### config.mk
export PLATFORM = ihp-sg13g2
export DESIGN_NAME = pong_match_engine
export DESIGN_NICKNAME = d
export VERILOG_FILES = /design/src/rtl/pong_pkg.sv /design/src/rtl/pong_paddle_hit.sv /design/src/rtl/pong_match_engine.sv
export SDC_FILE = /design/constraint.sdc
export NUM_CORES = 1
export LEC_CHECK = 0
export BUFFER_PORTS_ARGS = -buffer_cell sg13g2_buf_1
export CAP_MARGIN = 30
export CORE_UTILIZATION = 36
export CTS_CLUSTER_DIAMETER = 200
export CTS_CLUSTER_SIZE = 4
export DETAILED_ROUTE_END_ITERATION = 10
export GPL_TIMING_DRIVEN = 0
export PLACE_DENSITY = 0.52
export SYNTH_ARGS = -nofsm -noshare
export SYNTH_HDL_FRONTEND = slang
export SYNTH_SLANG_ARGS = --single-unit
### constraint.sdc
create_clock -name clk -period 3.2 [get_ports clk]
set_input_delay 0.8 -clock clk [delete_from_list [all_inputs] [get_ports clk]]
set_output_delay 0.8 -clock clk [all_outputs]
set_load 0.01 [all_outputs]
### src/rtl/pong_pkg.sv
// Shared Pong definitions: game state and winner encodings plus the default
// playfield geometry used by the match engine, paddle and renderer blocks.
package pong_pkg;

    typedef enum logic [2:0] {
        ST_IDLE      = 3'd0,
        ST_SERVE     = 3'd1,
        ST_PLAY      = 3'd2,
        ST_PAUSE     = 3'd3,
        ST_GAME_OVER = 3'd4
    } game_state_e;

    typedef enum logic [1:0] {
        WIN_NONE = 2'b00,
        WIN_P1   = 2'b01,
        WIN_P2   = 2'b10
    } winner_e;

    localparam int DEF_POS_W       = 10;
    localparam int DEF_FIELD_W     = 640;
    localparam int DEF_FIELD_H     = 480;
    localparam int DEF_BALL_SIZE   = 8;
    localparam int DEF_PADDLE_W    = 10;
    localparam int DEF_PADDLE_H    = 100;
    localparam int DEF_P1_X        = 20;
    localparam int DEF_P2_X        = 610;
    localparam int DEF_SPEED_X     = 2;
    localparam int DEF_SPEED_Y     = 1;
    localparam int DEF_SCORE_W     = 4;
    localparam int DEF_WIN_SCORE   = 9;
    localparam int DEF_SERVE_TICKS = 60;

endpackage

### src/rtl/pong_paddle_hit.sv
// Combinational paddle collision: the ball's leading edge crosses the paddle
// face this tick while the ball overlaps the paddle vertically.
module pong_paddle_hit
    import pong_pkg::*;
#(
    parameter int POS_W          = DEF_POS_W,
    parameter int FACE_X         = DEF_P1_X + DEF_PADDLE_W,
    parameter bit APPROACH_RIGHT = 1'b0,
    parameter int BALL_SIZE      = DEF_BALL_SIZE,
    parameter int PADDLE_H       = DEF_PADDLE_H,
    parameter int SPEED_X        = DEF_SPEED_X
) (
    input  logic [POS_W-1:0] ball_x,
    input  logic [POS_W-1:0] ball_y,
    input  logic [POS_W-1:0] paddle_y,
    input  logic             moving_right,
    output logic             hit
);

    localparam int EW = POS_W + 1;
    localparam logic [EW-1:0] FACE_E   = EW'(FACE_X);
    localparam logic [EW-1:0] BALL_E   = EW'(BALL_SIZE);
    localparam logic [EW-1:0] PADDLE_E = EW'(PADDLE_H);
    localparam logic [EW-1:0] SPEED_E  = EW'(SPEED_X);

    logic [EW-1:0] x_e_s;
    logic [EW-1:0] y_e_s;
    logic [EW-1:0] py_e_s;
    logic          overlap_s;
    logic          crossing_s;

    assign x_e_s  = {1'b0, ball_x};
    assign y_e_s  = {1'b0, ball_y};
    assign py_e_s = {1'b0, paddle_y};

    assign overlap_s = (y_e_s + BALL_E > py_e_s) && (y_e_s < py_e_s + PADDLE_E);

    // Right-moving balls lead with their right edge; left-moving with their left edge
    generate
        if (APPROACH_RIGHT) begin : g_right
            assign crossing_s = moving_right
                             && (x_e_s + BALL_E <= FACE_E)
                             && (x_e_s + BALL_E + SPEED_E >= FACE_E);
        end else begin : g_left
            assign crossing_s = !moving_right
                             && (x_e_s >= FACE_E)
                             && (x_e_s <= FACE_E + SPEED_E);
        end
    endgenerate

    assign hit = crossing_s && overlap_s;

endmodule

### src/rtl/pong_match_engine.sv
// Pong gameplay core: ball kinematics, wall/paddle collision, scoring, serve
// delay, pause and game-over sequencing, stepped once per tick.
module pong_match_engine
    import pong_pkg::*;
#(
    parameter int POS_W       = DEF_POS_W,
    parameter int FIELD_W     = DEF_FIELD_W,
    parameter int FIELD_H     = DEF_FIELD_H,
    parameter int BALL_SIZE   = DEF_BALL_SIZE,
    parameter int PADDLE_W    = DEF_PADDLE_W,
    parameter int PADDLE_H    = DEF_PADDLE_H,
    parameter int P1_X        = DEF_P1_X,
    parameter int P2_X        = DEF_P2_X,
    parameter int SPEED_X     = DEF_SPEED_X,
    parameter int SPEED_Y     = DEF_SPEED_Y,
    parameter int SCORE_W     = DEF_SCORE_W,
    parameter int WIN_SCORE   = DEF_WIN_SCORE,
    parameter int SERVE_TICKS = DEF_SERVE_TICKS
) (
    input  logic               clk,
    input  logic               reset,
    input  logic               tick,
    input  logic               start,
    input  logic               pause,
    input  logic [POS_W-1:0]   p1_y,
    input  logic [POS_W-1:0]   p2_y,
    output logic [POS_W-1:0]   ball_x,
    output logic [POS_W-1:0]   ball_y,
    output logic [SCORE_W-1:0] score_p1,
    output logic [SCORE_W-1:0] score_p2,
    output logic [2:0]         state,
    output logic [1:0]         winner,
    output logic               bounce,
    output logic               point_p1,
    output logic               point_p2
);

    localparam int EW    = POS_W + 1;
    localparam int CNT_W = (SERVE_TICKS > 1) ? $clog2(SERVE_TICKS) : 1;

    localparam logic [POS_W-1:0]   CENTRE_X   = POS_W'((FIELD_W - BALL_SIZE) / 2);
    localparam logic [POS_W-1:0]   CENTRE_Y   = POS_W'((FIELD_H - BALL_SIZE) / 2);
    localparam logic [POS_W-1:0]   LEFT_STOP  = POS_W'(P1_X + PADDLE_W);
    localparam logic [POS_W-1:0]   RIGHT_STOP = POS_W'(P2_X - BALL_SIZE);
    localparam logic [EW-1:0]      X_MAX_E    = EW'(FIELD_W - BALL_SIZE);
    localparam logic [EW-1:0]      Y_MAX_E    = EW'(FIELD_H - BALL_SIZE);
    localparam logic [EW-1:0]      SPX_E      = EW'(SPEED_X);
    localparam logic [EW-1:0]      SPY_E      = EW'(SPEED_Y);
    localparam logic [CNT_W-1:0]   SERVE_LOAD = CNT_W'(SERVE_TICKS - 1);
    localparam logic [SCORE_W-1:0] WIN_S      = SCORE_W'(WIN_SCORE);

    game_state_e        state_r, state_nxt_s;
    winner_e            winner_r, winner_nxt_s;
    logic [POS_W-1:0]   ball_x_r, ball_x_nxt_s;
    logic [POS_W-1:0]   ball_y_r, ball_y_nxt_s;
    logic               dx_r, dx_nxt_s;   // 1 = moving right
    logic               dy_r, dy_nxt_s;   // 1 = moving down
    logic [SCORE_W-1:0] score_p1_r, score_p1_nxt_s;
    logic [SCORE_W-1:0] score_p2_r, score_p2_nxt_s;
    logic [CNT_W-1:0]   serve_cnt_r, serve_cnt_nxt_s;
    logic               bounce_r, bounce_nxt_s;
    logic               point_p1_r, point_p1_nxt_s;
    logic               point_p2_r, point_p2_nxt_s;

    logic               hit_l_s, hit_r_s, miss_l_s, miss_r_s;
    logic [POS_W-1:0]   y_step_s, x_step_s;
    logic               dy_step_s;
    logic [SCORE_W-1:0] score_p1_inc_s, score_p2_inc_s;

    pong_paddle_hit #(
        .POS_W(POS_W), .FACE_X(P1_X + PADDLE_W), .APPROACH_RIGHT(1'b0),
        .BALL_SIZE(BALL_SIZE), .PADDLE_H(PADDLE_H), .SPEED_X(SPEED_X)
    ) u_hit_p1 (
        .ball_x(ball_x_r), .ball_y(ball_y_r), .paddle_y(p1_y),
        .moving_right(dx_r), .hit(hit_l_s)
    );

    pong_paddle_hit #(
        .POS_W(POS_W), .FACE_X(P2_X), .APPROACH_RIGHT(1'b1),
        .BALL_SIZE(BALL_SIZE), .PADDLE_H(PADDLE_H), .SPEED_X(SPEED_X)
    ) u_hit_p2 (
        .ball_x(ball_x_r), .ball_y(ball_y_r), .paddle_y(p2_y),
        .moving_right(dx_r), .hit(hit_r_s)
    );

    assign miss_l_s = !dx_r && ({1'b0, ball_x_r} <= SPX_E);
    assign miss_r_s = dx_r && ({1'b0, ball_x_r} + SPX_E >= X_MAX_E);
    assign x_step_s = dx_r ? POS_W'({1'b0, ball_x_r} + SPX_E)
                           : POS_W'({1'b0, ball_x_r} - SPX_E);
    assign score_p1_inc_s = score_p1_r + {{(SCORE_W-1){1'b0}}, 1'b1};
    assign score_p2_inc_s = score_p2_r + {{(SCORE_W-1){1'b0}}, 1'b1};

    // Vertical step with wall clamp and reflection, evaluated every cycle
    always_comb begin
        y_step_s  = ball_y_r;
        dy_step_s = dy_r;
        if (dy_r) begin
            if ({1'b0, ball_y_r} + SPY_E >= Y_MAX_E) begin
                y_step_s  = POS_W'(Y_MAX_E);
                dy_step_s = 1'b0;
            end else begin
                y_step_s  = POS_W'({1'b0, ball_y_r} + SPY_E);
            end
        end else begin
            if ({1'b0, ball_y_r} <= SPY_E) begin
                y_step_s  = '0;
                dy_step_s = 1'b1;
            end else begin
                y_step_s  = POS_W'({1'b0, ball_y_r} - SPY_E);
            end
        end
    end

    // Next-state and datapath update; everything holds unless tick is high
    always_comb begin
        state_nxt_s     = state_r;
        winner_nxt_s    = winner_r;
        ball_x_nxt_s    = ball_x_r;
        ball_y_nxt_s    = ball_y_r;
        dx_nxt_s        = dx_r;
        dy_nxt_s        = dy_r;
        score_p1_nxt_s  = score_p1_r;
        score_p2_nxt_s  = score_p2_r;
        serve_cnt_nxt_s = serve_cnt_r;
        bounce_nxt_s    = 1'b0;
        point_p1_nxt_s  = 1'b0;
        point_p2_nxt_s  = 1'b0;
        if (tick) begin
            case (state_r)
                ST_IDLE, ST_GAME_OVER: begin
                    if (start) begin
                        state_nxt_s     = ST_SERVE;
                        score_p1_nxt_s  = '0;
                        score_p2_nxt_s  = '0;
                        winner_nxt_s    = WIN_NONE;
                        serve_cnt_nxt_s = SERVE_LOAD;
                        ball_x_nxt_s    = CENTRE_X;
                        ball_y_nxt_s    = CENTRE_Y;
                    end else begin
                        state_nxt_s = state_r;
                    end
                end
                ST_SERVE: begin
                    if (serve_cnt_r == '0) begin
                        state_nxt_s = ST_PLAY;
                    end else begin
                        serve_cnt_nxt_s = serve_cnt_r - {{(CNT_W-1){1'b0}}, 1'b1};
                    end
                end
                ST_PLAY: begin
                    if (pause) begin
                        state_nxt_s = ST_PAUSE;
                    end else if (hit_l_s) begin
                        ball_x_nxt_s = LEFT_STOP;
                        dx_nxt_s     = 1'b1;
                        bounce_nxt_s = 1'b1;
                        ball_y_nxt_s = y_step_s;
                        dy_nxt_s     = dy_step_s;
                    end else if (hit_r_s) begin
                        ball_x_nxt_s = RIGHT_STOP;
                        dx_nxt_s     = 1'b0;
                        bounce_nxt_s = 1'b1;
                        ball_y_nxt_s = y_step_s;
                        dy_nxt_s     = dy_step_s;
                    end else if (miss_l_s) begin
                        score_p2_nxt_s = score_p2_inc_s;
                        point_p2_nxt_s = 1'b1;
                        if (score_p2_inc_s == WIN_S) begin
                            state_nxt_s  = ST_GAME_OVER;
                            winner_nxt_s = WIN_P2;
                        end else begin
                            state_nxt_s     = ST_SERVE;
                            serve_cnt_nxt_s = SERVE_LOAD;
                            ball_x_nxt_s    = CENTRE_X;
                            ball_y_nxt_s    = CENTRE_Y;
                            dx_nxt_s        = 1'b0;   // serve toward p1, who conceded
                        end
                    end else if (miss_r_s) begin
                        score_p1_nxt_s = score_p1_inc_s;
                        point_p1_nxt_s = 1'b1;
                        if (score_p1_inc_s == WIN_S) begin
                            state_nxt_s  = ST_GAME_OVER;
                            winner_nxt_s = WIN_P1;
                        end else begin
                            state_nxt_s     = ST_SERVE;
                            serve_cnt_nxt_s = SERVE_LOAD;
                            ball_x_nxt_s    = CENTRE_X;
                            ball_y_nxt_s    = CENTRE_Y;
                            dx_nxt_s        = 1'b1;
                        end
                    end else begin
                        ball_x_nxt_s = x_step_s;
                        ball_y_nxt_s = y_step_s;
                        dy_nxt_s     = dy_step_s;
                    end
                end
                ST_PAUSE: begin
                    if (!pause) begin
                        state_nxt_s = ST_PLAY;
                    end else begin
                        state_nxt_s = ST_PAUSE;
                    end
                end
                default: begin
                    state_nxt_s = ST_IDLE;
                end
            endcase
        end else begin
            state_nxt_s = state_r;
        end
    end

    // State and datapath registers with synchronous active-low reset
    always_ff @(posedge clk) begin
        if (!reset) begin
            state_r     <= ST_IDLE;
            winner_r    <= WIN_NONE;
            ball_x_r    <= CENTRE_X;
            ball_y_r    <= CENTRE_Y;
            dx_r        <= 1'b1;
            dy_r        <= 1'b1;
            score_p1_r  <= '0;
            score_p2_r  <= '0;
            serve_cnt_r <= '0;
            bounce_r    <= 1'b0;
            point_p1_r  <= 1'b0;
            point_p2_r  <= 1'b0;
        end else begin
            state_r     <= state_nxt_s;
            winner_r    <= winner_nxt_s;
            ball_x_r    <= ball_x_nxt_s;
            ball_y_r    <= ball_y_nxt_s;
            dx_r        <= dx_nxt_s;
            dy_r        <= dy_nxt_s;
            score_p1_r  <= score_p1_nxt_s;
            score_p2_r  <= score_p2_nxt_s;
            serve_cnt_r <= serve_cnt_nxt_s;
            bounce_r    <= bounce_nxt_s;
            point_p1_r  <= point_p1_nxt_s;
            point_p2_r  <= point_p2_nxt_s;
        end
    end

    assign ball_x   = ball_x_r;
    assign ball_y   = ball_y_r;
    assign score_p1 = score_p1_r;
    assign score_p2 = score_p2_r;
    assign state    = state_r;
    assign winner   = winner_r;
    assign bounce   = bounce_r;
    assign point_p1 = point_p1_r;
    assign point_p2 = point_p2_r;

endmodule
==> out/results.ini, run 1 <==
[floorplanning]
die_w_um=178
core_area_um2=19900
start_util=0.370
io_pins=61
nWellTaps=0
core.rowCount=37
die_y_um=178
die-area_um2=31800

[cts]
postCtsSetupBuffers=0
cts_tree=done
insertion_delay_ns=0.17
clkSinkCount=43
h-tree-depth=3
cts-root-buf=buf_8
numCtsBuffers=9
hold_buffers=0
clock_path_buffers=2
clk_pin_slew_worst_paths_ns=0.03
cts-resized-gates=0

[min_path]
min_from=winner[0]
hp-class=register to register
min_path_cells=2

[power]
vdd_ir_drop_max_mv=1.45
p_total_mw=1.31
p_leak_nw=737
power.density_nw_per_um2=154

[yosys]
yosysSeqAreaShare=0.285
synth_area_leaders=dfrbpq_1, o21ai_1, nor2_1, a21oi_1, nand2_1
synth.avg_cell_area_um2=12.5
synthCells=592
synth_cell_type_count=36
synth_area_leader_cell=dfrbpq_1
synth_area_um2=7380
synthFlopType=dfrbpq_1
ys_seq_elements=43
synth_top_cell_area_share=0.285
yosys_warnings=1

[final_layout]
final_cells=724
diodes=0
final_nets=746
final_common_cell=buf_1
syn_to_final_growth_pct=14.8
drive_above_1_share=0.0718
layout_common_cells=buf_1, nor2_1, o21ai_1

[drt]
maxUsedRoutingLayer=Metal4
wl_metal4_um=519
routedWlPerCell_um=24.2
wl_um=17500
antenna_left=0
wl_metal3_um=7570
vias=4362
first_pass_iters=4
drt_iter0_drc=210
drcViolationCount=0
via_per_inst=6.02
drt-metal2-wl_um=9430

[setup_path]
r2r_cells=14
crit_fanout=8
slowest_stage=nor3_1
required_ns=3.24
cp.arrival_ns=2.45
end_kind=register
crit_type=primary input to register
cp_slowest_stage_delay_ns=0.30
r2r_start=dx_r
startpoint=p2_y[2]
cp_cell_sequence=buf_8, buf_1, nand3_1, nor2b_1, xnor2_1, a22oi_1, a221oi_1, a221oi_1, nor3_1, or2_1, nor2b_1
critPathLaunchType=primary input

[sta]
rsz0062_at_grt=no
max_slew_margin=0.866
drv_fanout=0
finalCritPeriodShare=0.752
skew_ns=0.00350
fmax_ghz=0.415
finalSetupViolCount=0
slew_violations=0
fin_crit_ns=2.41
hold_violations=0
tightest_slew_ns=0.335
final.setup.tns_ns=0

[global_routing]
antenna_found_initial=0
grt_overflow_total=0
grt_pass1_wl_um=27900
grt_max_degree=9
grtUsageTotal=0.0759
grt_pass1_vias=4381

[place]
portBuffers=47
dp.cells=710
place_congestion=0.496
dp_hpwl_um=14400

[outcome]
status=finished, final reports clean

[run]
cap_violations=0

[routing by layer]
metal / vias to the layer above / GRT usage
Metal5: - / 0
Metal4: 0 / 0
Metal3: 93 / 0.116
Metal2: 1960 / 0.196
Metal1: 2309 / -
[final cells by class]
cell class	count	area, µm²
repair buffers	76	552
fillers	1325	11500
flip-flops and latches	43	2110
plain buffers	55	599
clock buffers	9	212
tie cells	44	319
clock inverters	5	27.2
inverters	30	167
multi-input cells	462	4500
[state kept, by name, indices dropped and copies added (netlist names)]
name and count:
score_p2 4, dy_r 1, winner 2, ball_y 10, serve_cnt_r 6, dx_r 1
bounce 1, state 3, score_p1 4, point_p2 1, point_p1 1, ball_x 9
[logic make-up (layout without fill, tap and decap cells)]
family,count (synthesis),count (layout),synth area share
and+or+nand+nor,274,274,0.332
AOI/OAI and AO/OA,161,161,0.221
xor gates and xnor gates,22,22,0.0433
DFF,43,43,0.285
other,2,44,0.00197
muxes,5,5,0.0123
buffers and inverters,85,175,0.104
[power breakdown]
| part | internal, mW | switching [mW] | total, mW |
|---|---|---|---|
| sequential | 0.729 | 0.00717 | 0.736 |
| clock | 0.212 | 0.152 | 0.365 |
| combinational | 0.0830 | 0.123 | 0.206 |
| total | 1.02 | 0.282 | 1.31 |
[cell usage after synthesis, types with 6 or more instances]
library cell and instances:
nand2b_1 25, a221oi_1 20, nor2_1 74, dfrbpq_1 43, or2_1 8, nor2b_1 20, and3_1 7, a21o_1 8
and2_1 13, buf_4 8, a22oi_1 17, xnor2_1 17, o21ai_1 64, nand3_1 25, nand2_1 42, nand3b_1 6
inv_1 28, nand4_1 11, nor3_1 22, a21oi_1 51, buf_1 21, buf_2 21
[worst max-delay path: cells and delay by family]
family / cells / cell delay, ns
simple gates: 5 / 0.97
compound gates: 3 / 0.37
buf+inv: 2 / 0.20
xor+xnor: 1 / 0.11
[per-stage QoR]
step                      area (µm²)  hold WS, ns  utilization  setup slack (ns)
after floorplan                 7690        0.283            -              1.13
after global placement          8030        0.298        0.403             0.662
after detailed placement        8240        0.303        0.413             0.612
after CTS                       8480        0.312        0.425             0.786
after global routing            8480        0.336        0.425             0.593
final                           8480        0.308        0.425             0.792
[worst paths after layout]
path	end	slack [ns]
hold / removal	winner[0]	0.31
setup reg to reg	ball_y[4]	1.07
hold reg to reg	winner[0]	0.31
setup / recovery	bounce	0.79
Note: power is estimated with default switching activity, not from simulation.
==> inputs of run 2 (changes only) <==
PLACE_DENSITY = 0.54   (was 0.52)
clock period = 1.94 ns   (was 3.2 ns; I/O delays follow)
==> out/results.ini, run 2 (synthesis gave the netlist of run 1 again) <==
[place]
dpl_cell_area_um2=8240  ; unchanged
dp_hpwl_um=14400  ; -0.30%
dp.cells=710  ; unchanged
place_congestion=0.490  ; -1.2%
portBuffers=47  ; unchanged
dp_slack_ns=-0.359  ; -0.971 ns

[floorplanning]
die-area_um2=31800  ; unchanged
io_pins=61  ; unchanged
die_w_um=178  ; unchanged
core_area_um2=19900  ; unchanged
die_y_um=178  ; unchanged
start_util=0.370  ; unchanged
core.rowCount=37  ; unchanged
nWellTaps=0  ; unchanged

[setup_path]
required_ns=1.98  ; -1.26 ns
cp.arrival_ns=1.90  ; -0.55 ns
crit_fanout=7  ; -1
cp_cell_sequence=buf_4, nand3_1, nand3b_1, buf_1, and3_1, nor2_1, a21oi_2, nand4_1, a221oi_1, buf_2, or2_1, nor2b_1
slowest_stage=nand4_1
crit_type=primary input to register
critPathLaunchType=primary input
cp_slowest_stage_delay_ns=0.17  ; -0.13 ns
end_kind=register

[sta]
fin_crit_ns=1.86
max_slew_margin=0.869  ; +0.00250
finalSetupViolCount=0  ; unchanged
tightest_slew_ns=0.328  ; -0.00628 ns
final.setup.tns_ns=0  ; unchanged
rsz0062_at_grt=yes
drv_fanout=0  ; unchanged
finalCritPeriodShare=0.957
skew_ns=0.00383  ; +0.000335 ns
hold_violations=0  ; unchanged
slew_violations=0  ; unchanged
fmax_ghz=0.539
finalWorstSetupSlack_ns=0.0843  ; -0.708 ns

[global_routing]
grt_pass1_vias=4378  ; -0.068%
antenna_found_initial=0  ; unchanged
grt_max_degree=9  ; unchanged
grt_overflow_total=0  ; unchanged
busiest_layer=Metal2
metal4_usage=0.000427  ; +0.000427
grt_pass1_wl_um=28200  ; +1.2%
grt.metal2_usage=0.194  ; -0.00285
metal3_usage=0.120  ; +0.00409
grtUsageTotal=0.0765  ; +0.000626

[final_layout]
syn_to_final_growth_pct=20.0
design_area_um2=8860  ; +4.5%
layout_common_cells=buf_1, nor2_1, o21ai_1
n_fill_cell=1347  ; +1.7%
largest_reg_flops=10  ; unchanged
diodes=0  ; unchanged
final_cells=753  ; +4.0%
final_nets=775  ; +3.9%
final_common_cell=buf_1
drive_above_1_share=0.117  ; +0.0450

[power]
switching_power_mw=0.479  ; +70%
p_total_mw=2.19  ; +67%
combinationalPowerShare=0.167  ; +0.009
vdd_ir_drop_max_mv=2.06  ; +42%
p_sw_frac=0.219  ; +0.00296
seq_power_share=0.556  ; -0.008
power.density_nw_per_um2=247  ; +60%
p_clk_frac=0.277  ; -0.002
p_leak_nw=712  ; -3.5%
internal_power_mw=1.71  ; +67%

[drt]
wl_metal4_um=462  ; -11%
routedWlPerCell_um=24.0  ; -0.96%
first_pass_iters=5  ; +1
antenna_left=0  ; unchanged
vias=4510  ; +3.4%
via_per_inst=5.99  ; -0.59%
drcViolationCount=0  ; unchanged
wl_metal3_um=7870  ; +3.8%
drt_iter0_drc=188  ; -10%
drt-metal2-wl_um=9730  ; +3.1%
wl_um=18100  ; +3.0%

[cts]
cts_tree=done
hold_buffers=0  ; unchanged
numCtsBuffers=9  ; unchanged
cts-root-buf=buf_8
clkSinkCount=43  ; unchanged
insertion_delay_ns=0.17  ; about the same
clock_path_buffers=2  ; unchanged
clk_pin_slew_worst_paths_ns=0.03  ; about the same
h-tree-depth=3  ; unchanged

[run]
cap_violations=0  ; unchanged

[min_path]
hp-class=register to register

[outcome]
status=finished, final reports clean

==> run 2: per-stage QoR <==
stage                     hold slack (ns)  utilization
after CTS                           0.314        0.432
after global routing                0.343        0.444
final                               0.319        0.444
after detailed placement            0.306        0.413
after floorplan                     0.283            -
after global placement              0.298        0.403
==> run 2: per-layer routing <==
layer / part of all wire / vias to the layer above
Metal2: 0.54 / 2039
Metal3: 0.44 / 108
Metal1: - / 2363
Metal4: 0.026 / 0
Metal5: 0 / -
==> run 2: power by group through the flow <==
stage	Sequential, mW	Combinational (mW)	Clock (mW)
3_5_place_dp	1.23	0.339	0
6_report	1.22	0.366	0.605
2_1_floorplan	1.22	0.247	0
4_1_cts	1.22	0.348	0.621
3_3_place_gp	1.23	0.322	0
5_1_grt	1.22	0.406	0.656
==> run 2: area by class of cell <==
cell class | instances | area (µm²) | area share
buffer | 55 | 610 | 0.0688
clock buffer | 9 | 212 | 0.0240
clock inverter | 5 | 27.2 | 0.00307
inverter | 30 | 169 | 0.0191
multi-input combinational | 462 | 4560 | 0.515
sequential | 43 | 2110 | 0.238
tie | 44 | 319 | 0.0361
timing repair buffer | 105 | 853 | 0.0963
==> run 2: worst paths after layout <==
check                 start        endpoint  slack, ns  cells after the start
min          serve_cnt_r[5]  serve_cnt_r[5]       0.32                      2
min reg2reg  serve_cnt_r[5]  serve_cnt_r[5]       0.32                      2
max                 p1_y[2]          bounce       0.08                     12
max reg2reg       ball_y[2]        point_p1       0.12                     12
==> run 2: worst max-delay path, delay by kind of cell <==
kind            cells  cell delay [ns]
buf+inv             3             0.33
simple gates        7             0.85
compound gates      2             0.22
==> run 2: repair_timing <==
action | in CTS | in global routing
cloned | 0 | 0
setup endpoints to repair | 23 | 25
pin swaps | 5 | 13
setup buffers | 10 | 19
resized for setup | 11 | 27
